### src/rtl/ccw_sequencer.sv
// ccw_sequencer: walks a host-loaded channel command word (CCW) list against one
// device address. Each CCW is handed to the downstream channel. The ending status
// and residual count are collected. Command chaining continues until the list ends
// or an exception stops it. The result is reported as a channel status word (CSW).
//
// Optional build macro CCW_SEQUENCER_BUSY_RETRY_EN: when defined, a busy status
// re-issues the same CCW up to BUSY_RETRIES times before terminating.
module ccw_sequencer #(
    parameter int DEPTH_LOG2   = 4,
    parameter int BUSY_RETRIES = 3
) (
    input  logic                  clk,
    input  logic                  reset,
    input  logic                  ccw_wr_en,
    input  logic [DEPTH_LOG2-1:0] ccw_wr_addr,
    input  logic [23:0]           ccw_wr_data,
    input  logic [7:0]            device_address,
    input  logic                  go,
    input  logic                  abort,
    output logic                  busy,
    output logic                  done,
    output logic [7:0]            csw_status,
    output logic [7:0]            csw_res_count,
    output logic [DEPTH_LOG2-1:0] csw_index,
    output logic                  csw_incorrect_length,
    output logic                  csw_program_check,
    output logic                  csw_aborted,
    output logic [7:0]            address,
    output logic [7:0]            command,
    output logic [7:0]            count,
    output logic                  start_strobe,
    input  logic                  chan_complete,
    input  logic [7:0]            chan_status,
    input  logic [7:0]            chan_res_count
);

    localparam int DEPTH = 1 << DEPTH_LOG2;
    localparam logic [DEPTH_LOG2:0] LAST_INDEX = {1'b0, {DEPTH_LOG2{1'b1}}};
    localparam logic [DEPTH_LOG2:0] IDX_ONE    = (DEPTH_LOG2 + 1)'(1);
    localparam logic [DEPTH_LOG2:0] IDX_TWO    = (DEPTH_LOG2 + 1)'(2);
    localparam logic [7:0] ST_SM   = 8'h40;
    localparam logic [7:0] ST_BUSY = 8'h10;
    localparam logic [7:0] ST_UC   = 8'h02;
    localparam logic [7:0] ST_UE   = 8'h01;
    localparam logic [7:0] CMD_NOP = 8'h03;

    typedef enum logic [2:0] {
        S_IDLE,
        S_FETCH,
        S_ISSUE,
        S_WAIT,
        S_EVAL,
        S_FINISH
    } state_t;

    state_t state_reg, state_next;

    logic [23:0]           ccw_mem [DEPTH];
    logic [23:0]           ccw_rd_reg;
    logic [DEPTH_LOG2-1:0] index_reg, index_next;
    logic [DEPTH_LOG2:0]   chain_wide;
    logic [7:0]            address_reg;
    logic [7:0]            stat_reg;
    logic [7:0]            res_reg;
    logic                  abort_seen_reg;
    logic [7:0]            csw_status_reg;
    logic [7:0]            csw_res_count_reg;
    logic [DEPTH_LOG2-1:0] csw_index_reg;
    logic                  csw_il_reg;
    logic                  csw_pc_reg;
    logic                  csw_ab_reg;
    logic                  set_il, set_pc, set_ab;

    // Fields of the CCW currently held in the read register
    logic [7:0] cur_cmd;
    logic       cur_cc;
    logic       cur_sli;
    logic       unused_flags;

    assign cur_cmd      = ccw_rd_reg[23:16];
    assign cur_cc       = ccw_rd_reg[14];
    assign cur_sli      = ccw_rd_reg[13];
    assign unused_flags = ^{ccw_rd_reg[15], ccw_rd_reg[12:8]};

    // Status-modifier skips one extra entry when chaining
    assign chain_wide = {1'b0, index_reg} + (((stat_reg & ST_SM) != 8'h00) ? IDX_TWO : IDX_ONE);

`ifdef CCW_SEQUENCER_BUSY_RETRY_EN
    localparam int RW = (BUSY_RETRIES < 1) ? 1 : $clog2(BUSY_RETRIES + 1);
    logic [RW-1:0] retry_cnt_reg;
    logic          retry_ok;

    assign retry_ok = (int'(retry_cnt_reg) < BUSY_RETRIES);

    // Retry counter: cleared whenever a new index is fetched, bumped on each re-issue
    always_ff @(posedge clk) begin
        if (reset) begin
            retry_cnt_reg <= '0;
        end else if (state_reg == S_FETCH) begin
            retry_cnt_reg <= '0;
        end else if (state_reg == S_EVAL && state_next == S_ISSUE) begin
            retry_cnt_reg <= retry_cnt_reg + RW'(1);
        end
    end
`endif

    // CCW list write port; the host cannot disturb a list that is being executed
    always_ff @(posedge clk) begin
        if (ccw_wr_en && !busy) begin
            ccw_mem[ccw_wr_addr] <= ccw_wr_data;
        end
    end

    // Registered list read during FETCH; this register also drives command/count
    always_ff @(posedge clk) begin
        if (reset) begin
            ccw_rd_reg <= '0;
        end else if (state_reg == S_FETCH) begin
            ccw_rd_reg <= ccw_mem[index_reg];
        end
    end

    // Next-state and termination decision
    always_comb begin
        state_next = state_reg;
        index_next = index_reg;
        set_il     = 1'b0;
        set_pc     = 1'b0;
        set_ab     = 1'b0;
        unique case (state_reg)
            S_IDLE: begin
                if (go) begin
                    state_next = S_FETCH;
                    index_next = '0;
                end
            end
            S_FETCH: state_next = S_ISSUE;
            S_ISSUE: state_next = S_WAIT;
            S_WAIT: begin
                if (chan_complete) begin
                    state_next = S_EVAL;
                end
            end
            S_EVAL: begin
                state_next = S_FINISH;
                if ((stat_reg & ST_BUSY) != 8'h00) begin
`ifdef CCW_SEQUENCER_BUSY_RETRY_EN
                    if (retry_ok) begin
                        state_next = S_ISSUE;
                    end
`endif
                end else if ((stat_reg & (ST_UC | ST_UE)) != 8'h00) begin
                    // unit check / exception: terminate with status only
                end else if (res_reg != 8'h00 && !cur_sli && cur_cmd != CMD_NOP) begin
                    set_il = 1'b1;
                end else if (abort_seen_reg) begin
                    set_ab = 1'b1;
                end else if (cur_cc) begin
                    if (chain_wide > LAST_INDEX) begin
                        set_pc = 1'b1;
                    end else begin
                        index_next = chain_wide[DEPTH_LOG2-1:0];
                        state_next = S_FETCH;
                    end
                end
            end
            S_FINISH: state_next = S_IDLE;
            default:  state_next = S_IDLE;
        endcase
    end

    // State, index, captured channel result, abort latch and CSW registers
    always_ff @(posedge clk) begin
        if (reset) begin
            state_reg         <= S_IDLE;
            index_reg         <= '0;
            address_reg       <= '0;
            stat_reg          <= '0;
            res_reg           <= '0;
            abort_seen_reg    <= 1'b0;
            csw_status_reg    <= '0;
            csw_res_count_reg <= '0;
            csw_index_reg     <= '0;
            csw_il_reg        <= 1'b0;
            csw_pc_reg        <= 1'b0;
            csw_ab_reg        <= 1'b0;
        end else begin
            state_reg <= state_next;
            index_reg <= index_next;
            if (state_reg == S_IDLE && go) begin
                address_reg       <= device_address;
                abort_seen_reg    <= 1'b0;
                csw_status_reg    <= '0;
                csw_res_count_reg <= '0;
                csw_index_reg     <= '0;
                csw_il_reg        <= 1'b0;
                csw_pc_reg        <= 1'b0;
                csw_ab_reg        <= 1'b0;
            end else if (busy && abort) begin
                abort_seen_reg <= 1'b1;
            end
            if (state_reg == S_WAIT && chan_complete) begin
                stat_reg <= chan_status;
                res_reg  <= chan_res_count;
            end
            if (state_reg == S_EVAL) begin
                csw_status_reg    <= stat_reg;
                csw_res_count_reg <= res_reg;
                csw_index_reg     <= index_reg;
                if (set_il) csw_il_reg <= 1'b1;
                if (set_pc) csw_pc_reg <= 1'b1;
                if (set_ab) csw_ab_reg <= 1'b1;
            end
        end
    end

    assign busy                 = (state_reg == S_FETCH) || (state_reg == S_ISSUE) ||
                                  (state_reg == S_WAIT)  || (state_reg == S_EVAL);
    assign done                 = (state_reg == S_FINISH);
    assign start_strobe         = (state_reg == S_ISSUE);
    assign address              = address_reg;
    assign command              = ccw_rd_reg[23:16];
    assign count                = ccw_rd_reg[7:0];
    assign csw_status           = csw_status_reg;
    assign csw_res_count        = csw_res_count_reg;
    assign csw_index            = csw_index_reg;
    assign csw_incorrect_length = csw_il_reg;
    assign csw_program_check    = csw_pc_reg;
    assign csw_aborted          = csw_ab_reg;

endmodule

### config.mk
export PLATFORM = asap7
export DESIGN_NAME = ccw_sequencer
export DESIGN_NICKNAME = d
export VERILOG_FILES = /design/src/rtl/ccw_sequencer.sv
export SDC_FILE = /design/constraint.sdc
export NUM_CORES = 1
export LEC_CHECK = 0
export BUFFER_PORTS_ARGS = -buffer_cell BUFx2_ASAP7_75t_R
export CORE_MARGIN = 1.2
export CORE_UTILIZATION = 45
export CORNER = TC
export DETAILED_ROUTE_END_ITERATION = 8
export PLACE_DENSITY = 0.66
export SYNTH_ARGS = -nofsm -noshare
export SYNTH_HDL_FRONTEND = slang
export SYNTH_SLANG_ARGS = --single-unit
### constraint.sdc
# times in ps, capacitances in fF
create_clock -name clk -period 316 [get_ports clk]
set_input_delay 15.8 -clock clk [delete_from_list [all_inputs] [get_ports clk]]
set_output_delay 15.8 -clock clk [all_outputs]
set_load 1 [all_outputs]
After elaboration in Yosys (flattened, before gate mapping)
Memories as Yosys holds them, arrays and structs flattened. A register that Yosys moved wholly into a read port is not among the register bits.
Cells that the tools add are included.
{"block": "op_classes", "reduce_logical": 19, "n_mux": 50, "addsub": 1, "order_cmp": 1, "n_eq_ne": 14}
{"cell": "$mux 4", "n": 9}
{"cell": "$mux 1", "n": 27}
{"cell": "$mux 3", "n": 8}
{"cell": "$mux 8", "n": 3}
{"cell": "$ne 2x2->1 const B", "n": 8}
{"cell": "$reduce_bool 8->1", "n": 2}
{"cell": "$pmux 3 s5", "n": 1}
{"cell": "$ne 8x2->1 const B", "n": 1}
{"cell": "$pmux 4 s2", "n": 1}
{"cell": "$reduce_and 8->1", "n": 1}
{"cell": "$eq 3x2->1 const B", "n": 2}
{"cell": "$eq 3x3->1 const B", "n": 2}
{"cell": "$logic_and 1x1->1", "n": 6}
{"cell": "$add 4x2->5", "n": 1}
{"cell": "$gt 5x4->1 const B", "n": 1}
{"cell": "$reduce_bool 2->1", "n": 2}
{"cell": "$eq 3x1->1 const B", "n": 1}
{"cell": "$logic_not 3->1", "n": 1}
{"cell": "$logic_or 1x1->1", "n": 3}
{"cell": "$logic_not 1->1", "n": 2}
{"cell": "$mux 2", "n": 1}
{"cell": "$reduce_and 2->1", "n": 1}
{"cell": "$reduce_or 2->1", "n": 1}
{"block": "totals", "n_memories": 1, "ff_bits": 55, "wordCells": 98, "input_bits": 58, "mem_bits_rw": 384}
{"memory": "ccw_mem", "depth": 16, "word_bits": 24, "rd": 1, "rd_ports_with_merged_regs": 1, "write_ports": 1, "line": "58", "text": "logic [23:0] ccw_mem [DEPTH];"}

Logic depth before layout (Yosys ltp)
Gate-level depths: netlist (run 1).
{"block": "depth", "word_depth": 12, "depth_mapped": 10, "depth_no_buf": 7}

Least setup slack after synthesis (run 1)
OpenSTA, ideal clock, no wires.
{"block": "synth_path", "path_kind": "register to register", "from": "register state_reg[0]", "to": "memory ccw_mem[8][21]", "stages_incl_launch_ff": 9, "n_path_buf": 2, "path_slack_ps": -14.3, "t_arrival_ps": 312.3, "setup_time_ps": 18.0, "cell_sequence": "DFFHQNx1 > NAND2x2 > XNOR2x1 > AND4x1 > BUFx3 > NAND2x2 > BUFx2 > NAND2x1 > OA21x2"}
{"block": "synth_via", "elab_chain_len": 8, "word_cells_on_any_way": 11, "classes_between": "eq/ne (4); mux (2); reduce/logical (5)"}
{"item": "start: declaration", "line": "56", "text": "state_t state_reg, state_next;"}
{"item": "start signal: assignment", "line": "188", "text": "state_reg <= state_next;"}
{"item": "$eq 3x1->1 / $eq 3x2->1 (equally long branches)", "line": "217", "text": "assign busy = (state_reg == S_FETCH) || (state_reg == S_ISSUE) ||"}
{"item": "$logic_or 1x1->1 (2 in a row)", "line": "217"}
{"item": "$logic_or 1x1->1 (*)", "line": "218", "text": "(state_reg == S_WAIT) || (state_reg == S_EVAL);"}
{"item": "$logic_not 1->1 (*)", "line": "109", "text": "if (ccw_wr_en && !busy) begin"}
{"item": "$logic_and 1x1->1 (*)", "line": "109"}
{"item": "$mux 1 (*)", "line": "109"}
{"item": "$mux 1 (implied by the code) (*)", "line": "110", "text": "ccw_mem[ccw_wr_addr] <= ccw_wr_data;"}
{"item": "end: declaration", "line": "58"}
Every way passes the cells marked *; elsewhere a longest branch is shown, timed or not.

Final worst setup path (run 1)
{"block": "layout_path", "from": "register state_reg[0]", "to": "memory ccw_mem[0][17]"}
Same word-level chain as after synthesis.

==> results.sh, run 1 <==
export IMPL_cp_end_kind="flip-flop"
export IMPL_wl_mm=5.58
export IMPL_critPathMaxFanout=22
export IMPL_synth_xor_area_share_pct=0.0716
export IMPL_grt_overflow=0
export IMPL_relSlewSlack_pct=64.1
export IMPL_cp_slowest_cell="DFFHQNx2"
export IMPL_cts_sinks=361
export IMPL_tns_ps=-53.2
export IMPL_synth_compound_area_share_pct=21.0
export IMPL_p_leak_nw=258
export IMPL_die_y_um=25.7
export IMPL_nets=2217
export IMPL_synthSimpleGateAreaFrac_pct=25.9
export IMPL_cp_start_kind="flip-flop"
export IMPL_avgRoutedWirePerCell_um=2.38
export IMPL_cts_buffer_depth=3
export IMPL_pwr_share_comb_pct=28.7
export IMPL_min_path_type="input port to flip-flop"
export IMPL_max_freq_mhz=3070
export IMPL_gp_congestion=0.559
export IMPL_final_layout_size_suffix_gt1_share_pct=35.4
export IMPL_critPathTopFamily="simple AND/OR/NAND/NOR gates"
export IMPL_cts_tree="built"
export IMPL_dp_slack_ps=1.42
export IMPL_powerDensity_nw_per_um2=17900
export IMPL_critical_path_class="flip-flop to flip-flop"
export IMPL_numCtsBuffers=21
export IMPL_drt_iter0_markers=370
export IMPL_rows=85
export IMPL_firstDrtPassIters=5
export IMPL_violations="negative setup slack"
export IMPL_portBuffers=101
export IMPL_area_growth_pct=12.4
export IMPL_synth_comb_area_leader="simple AND/OR/NAND/NOR gates"
export IMPL_clkLatencyLatePin_ps=94
export IMPL_largest_reg_flops=288
export IMPL_core_area_um2=533
export IMPL_tightest_slew_ps=115
export IMPL_setup_ws_ps=-9.92
export IMPL_synth_cell_type_count=29
export IMPL_dr_total_vias=17500
export IMPL_path_cells="NAND2x2 -> XNOR2x1 -> INVx3 -> OR4x1 -> OR3x1 -> BUFx10 -> NAND2x1 -> OA21x2"
export IMPL_period_minus_slack_ps=326
export IMPL_period_share_pct=103
export IMPL_cp_data_arrival_time_ps=401
export IMPL_path_clk_slew_ps=19
export IMPL_critPathRequiredTime_ps=391
export IMPL_pin_count=108
export IMPL_diodes=0
export IMPL_grt_pass1_wl_mm=8.29
export IMPL_swShare_pct=27.3
export IMPL_fillers=2713
export IMPL_syn_cell_area_um2=245
export IMPL_maxCapViolCount=0
export IMPL_start_util_pct=45.9
export IMPL_synth_fa_ha_area_share_pct=0
export IMPL_drc=0
export IMPL_dpl_hpwl_mm=3.39
export IMPL_setup_violations=9
export IMPL_seq_power_share_pct=50.7
export IMPL_grt_pass1_vias=15400
export IMPL_synth_seq_cells=361
export IMPL_track_usage_pct=9.63
export IMPL_critical_path_max_stage_delay_ps=68
export IMPL_grt_max_degree=47
export IMPL_ir_drop_mv=5.97
export IMPL_root_buffer="BUFx8"
export IMPL_routed_via_density=7.45
export IMPL_synthCells=1972
export IMPL_p_int_mw=3.56
export IMPL_rsz0062_at_grt="true"
export IMPL_status="complete, but fails checks"
export IMPL_cp_num_buf_inv=2
export IMPL_hold_viol=0
export IMPL_finClkSkew_ps=10.8
export IMPL_synthesis_nets=2030
export IMPL_switching_power_mw=1.34
export IMPL_ys_seq_area_share_pct=43.1
export IMPL_yosys_warnings=1
export IMPL_synth_area_per_cell_um2=0.124
export IMPL_cts_htree_levels=1
export IMPL_p_clk_share_pct=20.7
export IMPL_dieArea_um2=661
export IMPL_ant_nets=0
export IMPL_die_x_um=25.7
export IMPL_slew_violations=0
worst min-delay path: cells and delay by family:
kind,cells,cell delay [ps]
AO/OA/AOI/OAI,1,17
buffers and inverters,3,56
AND/OR/NAND/NOR,1,19
metal layers:
metal | global-route usage [%] | share of wire [%] | vias up | wire length, um
M6 | 0 | 0 | 0 | 0
M1 | - | - | 6828 | -
M4 | 1.31 | 8.5 | 122 | 475
M2 | 23.7 | 40 | 9611 | 2250
M7 | 0 | 0 | - | 0
M3 | 19.6 | 48 | 906 | 2670
M5 | 2.16 | 3.3 | 0 | 182
synthesized netlist by cell type:
library cell  count  area [um2]
DFFHQNx1        361         105
NAND2x1         330        28.9
INVx1           210        9.19
OA211x2         170        19.8
OA21x2          168        17.1
AO21x1          150        13.1
BUFx2           147        10.7
NOR2x1          135        11.8
OR3x1           120        10.5
AND3x1          100        8.75
BUFx3            20        1.75
OR2x2            11       0.962
BUFx6f            9        1.31
AND2x2            8       0.700
AND4x1            7       0.714
BUFx12f           4        1.05
NAND2x2           4       0.583
AND5x1            2       0.233
AO32x1            2       0.233
AOI21x1           2       0.233
BUFx4f            2       0.233
INVx3             2       0.146
OAI21x1           2       0.233
AO221x1           1       0.146
AO31x2            1       0.233
AO33x2            1       0.146
OAI22x1           1       0.146
OR4x1             1       0.102
XNOR2x1           1       0.175
power groups by stage:
stage,Sequential [mW],Combinational [mW],Clock [mW]
after floorplan,2.50,1.23,0
after global placement,2.52,1.33,0
after detailed placement,2.53,1.35,0
after CTS,2.48,1.39,1.02
after global routing,2.51,1.48,1.06
final,2.48,1.41,1.01
cell usage in the layout (no fill, tap or decap), types with 3 or more instances in the layout:
cell and instances:
AND2x2 7, AND3x1 99, AND4x1 6, AO21x1 150, BUFx10 11, BUFx12f 5, BUFx16f 18, BUFx2 254
BUFx3 41, BUFx4f 9, BUFx6f 34, BUFx8 3, DFFHQNx1 358, INVx1 209, INVx3 6, NAND2x1 320
NAND2x2 14, NOR2x1 131, NOR2x2 4, OA211x2 170, OA21x2 168, OR2x2 11, OR3x1 119
path summary, 6_finish.rpt:
check	to	from	depth (start not counted)	slack, ps
max	ccw_mem[0][17]	state_reg[0]	8	-10
min reg2reg	ccw_mem[9][1]	ccw_mem[9][1]	2	65
max reg2reg	ccw_mem[0][17]	state_reg[0]	8	-10
min	ccw_mem[10][0]	ccw_wr_data[0]	5	3
stage by stage:
step,util [%],hold WS [ps],area (um2),power (mW),std cells
6_report,51.6,3.42,275,4.90,2344
5_1_grt,51.6,0.235,275,5.05,2344
4_1_cts,51.0,0.108,272,4.89,2331
3_5_place_dp,47.4,49.6,252,3.87,2146
3_3_place_gp,47.4,49.4,252,3.86,2146
2_1_floorplan,-,24.0,245,3.74,1972
cell type report:
cell class                      count  area, um2  share of cell area, %
Tap cell                          170       4.96                   1.80
Clock inverter                      5      0.467                  0.170
Inverter                          212       9.36                   3.41
Timing Repair Buffer              346       30.7                   11.2
Clock buffer                       33       8.00                   2.91
Sequential cell                   361        105                   38.3
Multi-Input combinational cell   1217        116                   42.2
logic make-up (layout without fill, tap and decap cells):
family	Yosys count	in the layout
buf+inv	394	596
xor+xnor	1	1
compound gates	498	498
flops	361	361
simple gates	718	718
timing repair:
item	CTS	global route
endpoints found under the hold margin	360	3
gates resized for setup	0	41
gates cloned	0	6
setup buffers	1	5
pin swaps	1	13
setup endpoints to repair	4	120
hold buffers	146	2
Note: power is estimated with default switching activity, not from simulation.
==> inputs of run 2 (changes only) <==
--- a/config.mk
+++ b/config.mk
@@ -7,10 +7,10 @@
 export LEC_CHECK = 0
 export BUFFER_PORTS_ARGS = -buffer_cell BUFx2_ASAP7_75t_R
 export CORE_MARGIN = 1.2
-export CORE_UTILIZATION = 45
+export CORE_UTILIZATION = 55
 export CORNER = TC
 export DETAILED_ROUTE_END_ITERATION = 8
-export PLACE_DENSITY = 0.66
+export PLACE_DENSITY = 0.78
 export SYNTH_ARGS = -nofsm -noshare
 export SYNTH_HDL_FRONTEND = slang
 export SYNTH_SLANG_ARGS = --single-unit
==> results.sh, run 2 (synthesis gave the netlist of run 1 again) <==
export IMPL_clkLatencyLatePin_ps=103
export IMPL_path_clk_slew_ps=16
export IMPL_tightest_slew_ps=122
export IMPL_final_layout_size_suffix_gt1_share_pct=37.2
export IMPL_diodes=0
export IMPL_ir_drop_mv=8.23
export IMPL_period_minus_slack_ps=320
export IMPL_final_core_util_pct=63.5
export IMPL_hold_viol=0
export IMPL_powerDensity_nw_per_um2=18000
export IMPL_violations="negative setup slack"
export IMPL_critical_path_class="flip-flop to flip-flop"
export IMPL_path_cells="NAND2x2 -> XNOR2x1 -> INVx3 -> OR4x1 -> OR3x1 -> BUFx10 -> NAND2x1 -> OA21x2"
export IMPL_route_m4_wl_um=627
export IMPL_nets=2267
export IMPL_seq_power_share_pct=49.8
export IMPL_p_leak_nw=258
export IMPL_die_x_um=23.5
export IMPL_routed_via_density=7.52
export IMPL_critPathMaxFanout=22
export IMPL_p_int_mw=3.64
export IMPL_rrSetupSlack_ps=-4
export IMPL_setup_ws_ps=-3.94
export IMPL_slew_violations=0
export IMPL_rows=77
export IMPL_ff_latch_area_um2=105
export IMPL_maxCapViolCount=0
export IMPL_max_freq_mhz=3130
export IMPL_setup_violations=18
export IMPL_dr_total_vias=18000
export IMPL_period_share_pct=101
export IMPL_root_buffer="BUFx4"
export IMPL_final_area_um2=277
export IMPL_portBuffers=101
export IMPL_layout_cells_non_filler=2397
export IMPL_pwr_share_comb_pct=28.6
export IMPL_swShare_pct=27.1
export IMPL_area_growth_pct=13.4
export IMPL_drt_iter0_markers=484
export IMPL_ant_nets=0
export IMPL_largest_reg_flops=288
export IMPL_critical_path_max_stage_delay_ps=66
export IMPL_track_usage_pct=11.5
export IMPL_rsz0062_at_grt="true"
export IMPL_status="complete, but fails checks"
export IMPL_cts_htree_levels=2
export IMPL_start_util_pct=56.0
export IMPL_cp_data_arrival_time_ps=408
export IMPL_post_place_cells=2124
export IMPL_numCtsBuffers=43
export IMPL_grt_pass1_vias=15800
export IMPL_dpl_hpwl_mm=3.34
export IMPL_dieArea_um2=552
export IMPL_switching_power_mw=1.35
export IMPL_avgRoutedWirePerCell_um=2.29
export IMPL_cp_slowest_cell="DFFHQNx2"
export IMPL_finClkSkew_ps=8.62
export IMPL_tns_ps=-30.5
export IMPL_grt_max_degree=64
export IMPL_wl_mm=5.49
export IMPL_m2Wirelength_mm=2.00
export IMPL_die_y_um=23.5
export IMPL_grt_pass1_wl_mm=8.33
export IMPL_gp_congestion=0.569
export IMPL_firstDrtPassIters=4
export IMPL_fillers=2051
export IMPL_relSlewSlack_pct=61.9
export IMPL_core_area_um2=437
export IMPL_m3WireLength_mm=2.74
export IMPL_min_path_type="input port to flip-flop"
export IMPL_final_common_cell="DFFHQNx1"
export IMPL_cp_start_kind="flip-flop"
export IMPL_cts_tree="built"
export IMPL_cts_sinks=361
export IMPL_pin_count=108
export IMPL_critPathRequiredTime_ps=404
export IMPL_multiInputGateArea_um2=115
export IMPL_cts_buffer_depth=3
export IMPL_place_area_um2=251
export IMPL_layout_common_cells="358 x DFFHQNx1, 324 x NAND2x1, 304 x BUFx2, 209 x INVx1, 170 x OA211x2"
export IMPL_dp_slack_ps=6.65
export IMPL_p_clk_share_pct=21.5
export IMPL_grt_overflow=0
export IMPL_cp_end_kind="flip-flop"
export IMPL_drc=0
==> run 2: worst paths after layout <==
kind                                        to           start  cells past startpoint
worst max-delay path             ccw_mem[0][2]    state_reg[0]                      8
worst min register to register  ccw_mem[10][0]  ccw_mem[10][0]                      2
worst min-delay path             ccw_mem[8][0]  ccw_wr_addr[0]                      5
worst max register to register   ccw_mem[0][2]    state_reg[0]                      8
==> run 2: power by group through the flow <==
stage	clock network [mW]	logic, mW	registers [mW]
after floorplan	0	1.23	2.50
after global placement	0	1.32	2.52
after detailed placement	0	1.34	2.53
after CTS	1.08	1.41	2.49
after global routing	1.12	1.50	2.51
final	1.08	1.43	2.49
==> run 2: timing repair <==
item                                   CTS  global route
endpoints found under the hold margin  361             3
pin swaps                                0             4
hold buffers                           181             3
gates cloned                             0             5
setup endpoints to repair                1            87
setup buffers                            0             5
resized for setup                        1            31
==> run 2: worst max-delay path, delay by kind of cell, from the launching register on <==
kind	cells	cell delay, ps
flops	1	66
compound gates	1	23
buf+inv	2	42
xor+xnor	1	35
simple gates	4	124
==> run 2: stage by stage <==
step	hold WS (ps)	power [mW]
global placement	49.2	3.85
detailed placement	49.1	3.87
global route	0.0805	5.13
CTS	0.120	4.98
floorplan	24.0	3.74
finish	8.66	4.99
==> run 2: layout make-up <==
class / instances / share of cell area [%]
timing repair buffer: 374 / 11.6
inverter: 212 / 3.37
tap: 154 / 1.62
clock inverter: 2 / 0.0684
sequential: 361 / 38.0
multi-input combinational: 1217 / 41.6
clock buffer: 77 / 3.76
==> run 2: routing by layer <==
layer,part of all wire (%),vias up,track usage [%]
M1,-,6948,-
M2,36,9737,27.1
M3,50,1200,24.1
M4,11,137,2.40
M5,2.3,0,2.23
M6,0,0,0
M7,0,-,0
==> inputs of run 3 (changes only) <==
--- a/config.mk
+++ b/config.mk
@@ -7,10 +7,10 @@
 export LEC_CHECK = 0
 export BUFFER_PORTS_ARGS = -buffer_cell BUFx2_ASAP7_75t_R
 export CORE_MARGIN = 1.2
-export CORE_UTILIZATION = 55
+export CORE_UTILIZATION = 40
 export CORNER = TC
 export DETAILED_ROUTE_END_ITERATION = 8
-export PLACE_DENSITY = 0.78
+export RECOVER_POWER = 25
 export SYNTH_ARGS = -nofsm -noshare
 export SYNTH_HDL_FRONTEND = slang
 export SYNTH_SLANG_ARGS = --single-unit
==> results.sh, run 3 (synthesis gave the netlist of run 1 again) <==
export IMPL_status="finished clean"
export IMPL_ir_drop_mv=7.53
export IMPL_cp_slowest_cell="DFFHQNx2"
export IMPL_cp_end_kind="flip-flop"
export IMPL_numCtsBuffers=22
export IMPL_dieArea_um2=736
export IMPL_path_cells="NAND2x2 -> XNOR2x1 -> INVx3 -> OR4x1 -> OR3x2 -> BUFx6f -> NAND2x1 -> OA21x2"
export IMPL_largest_reg_flops=288
export IMPL_grt_overflow=0
export IMPL_core_area_um2=606
export IMPL_grt_pass1_vias=15300
export IMPL_die_x_um=27.1
export IMPL_min_path_type="input port to flip-flop"
export IMPL_portBuffers=101
export IMPL_layout_common_cells="358 x DFFHQNx1, 323 x NAND2x1, 261 x BUFx2, 208 x INVx1, 170 x OA211x2"
export IMPL_area_growth_pct=12.7
export IMPL_switching_power_mw=1.37
export IMPL_cp_start_kind="flip-flop"
export IMPL_clkLatencyLatePin_ps=97
export IMPL_period_minus_slack_ps=313
export IMPL_max_freq_mhz=3200
export IMPL_wl_mm=5.61
export IMPL_powerDensity_nw_per_um2=17900
export IMPL_track_usage_pct=8.84
export IMPL_rrSetupSlack_ps=3
export IMPL_p_leak_nw=258
export IMPL_start_util_pct=40.3
export IMPL_layout_cells_non_filler=2372
export IMPL_drc=0
export IMPL_cts_tree="built"
export IMPL_critical_path_max_stage_delay_ps=67
export IMPL_critPathMaxFanout=10
export IMPL_cts_htree_levels=1
export IMPL_drt_iter0_markers=321
export IMPL_avgRoutedWirePerCell_um=2.37
export IMPL_setup_violations=0
export IMPL_gp_congestion=0.561
export IMPL_setup_ws_ps=3.43
export IMPL_p_total_mw=4.93
export IMPL_firstDrtPassIters=4
export IMPL_hold_viol=0
export IMPL_period_share_pct=98.9
export IMPL_relSlewSlack_pct=65.2
export IMPL_maxCapViolCount=0
export IMPL_final_common_cell="DFFHQNx1"
export IMPL_slew_violations=0
export IMPL_post_place_cells=2169
export IMPL_cts_buffer_depth=3
export IMPL_final_area_um2=275
export IMPL_p_clk_share_pct=21.0
export IMPL_path_clk_slew_ps=18
export IMPL_whs_ps=3.20
export IMPL_diodes=0
export IMPL_place_area_um2=254
export IMPL_ant_nets=0
export IMPL_dr_total_vias=17400
export IMPL_pin_count=108
export IMPL_rows=91
export IMPL_cp_num_buf_inv=2
export IMPL_critPathTopFamily="simple AND/OR/NAND/NOR gates"
export IMPL_tns_ps=0
export IMPL_fillers=3012
export IMPL_pwr_share_comb_pct=28.6
export IMPL_swShare_pct=27.7
export IMPL_die_y_um=27.1
export IMPL_nets=2234
export IMPL_dp_slack_ps=3.25
export IMPL_cp_data_arrival_time_ps=389
export IMPL_tightest_slew_ps=111
export IMPL_root_buffer="BUFx8"
export IMPL_critical_path_class="flip-flop to flip-flop"
export IMPL_rsz0062_at_grt="true"
export IMPL_grt_max_degree=33
export IMPL_grt_pass1_wl_mm=8.39
export IMPL_dpl_hpwl_mm=3.61
export IMPL_p_int_mw=3.57
export IMPL_final_layout_size_suffix_gt1_share_pct=35.7
export IMPL_finClkSkew_ps=13.5
export IMPL_cts_sinks=361
export IMPL_final_core_util_pct=45.4
export IMPL_seq_power_share_pct=50.3
export IMPL_routed_via_density=7.34
export IMPL_critPathRequiredTime_ps=392
==> run 3: cell types whose count changed in the layout (fill, tap and decap cells not counted), moves of 4 or more <==
cell / change
BUFx2: -43
BUFx8: -35
BUFx16f: +19
BUFx3: +13
BUFx4f: -10
BUFx4: -5
BUFx10: +4
==> run 3: worst paths after layout <==
kind	startpoint	end	cells after the start
max reg2reg	state_reg[0]	ccw_mem[0][14]	8
min reg2reg	csw_incorrect_length	csw_incorrect_length	1
max	state_reg[0]	ccw_mem[0][14]	8
min	ccw_wr_data[4]	ccw_mem[11][4]	4
==> run 3: worst register-to-register path, stage delays in order, from the launching register on <==
cell and delay [ps]:
DFFHQNx2 67, NAND2x2 18, XNOR2x1 33, INVx3 13, OR4x1 44, OR3x2 51
BUFx6f 29, NAND2x1 17, OA21x2 23
==> run 3: routing by layer <==
layer / GRT usage [%] / routed length (um) / vias up
M5: 1.51 / 140 / 0
M6: 0 / 0 / 0
M7: 0 / 0 / -
M3: 18.1 / 2680 / 873
M2: 21.9 / 2360 / 9578
M4: 1.28 / 435 / 98
M1: - / - / 6862
==> run 3: power by group through the flow <==
stage                     Sequential (mW)  Combinational, mW  Clock, mW
after floorplan                      2.50               1.23          0
after global placement               2.53               1.34          0
after detailed placement             2.53               1.35          0
after CTS                            2.49               1.40       1.05
after global routing                 2.51               1.49       1.08
final                                2.48               1.41       1.04
==> run 3: cell type report <==
| class | instances | area (um2) | share of cell area, % |
|---|---|---|---|
| multi-input combinational | 1217 | 115 | 41.9 |
| tap | 182 | 5.31 | 1.93 |
| inverter | 212 | 9.36 | 3.40 |
| clock inverter | 7 | 1.04 | 0.376 |
| timing repair buffer | 362 | 31.3 | 11.3 |
| clock buffer | 31 | 7.84 | 2.85 |
| sequential | 361 | 105 | 38.2 |
==> run 3: repair_timing <==
action	4_1_cts	5_1_grt
endpoints found under the setup margin	0	112
setup buffers	0	4
hold buffers	158	0
hold endpoints to repair	360	0
resized for setup	0	22
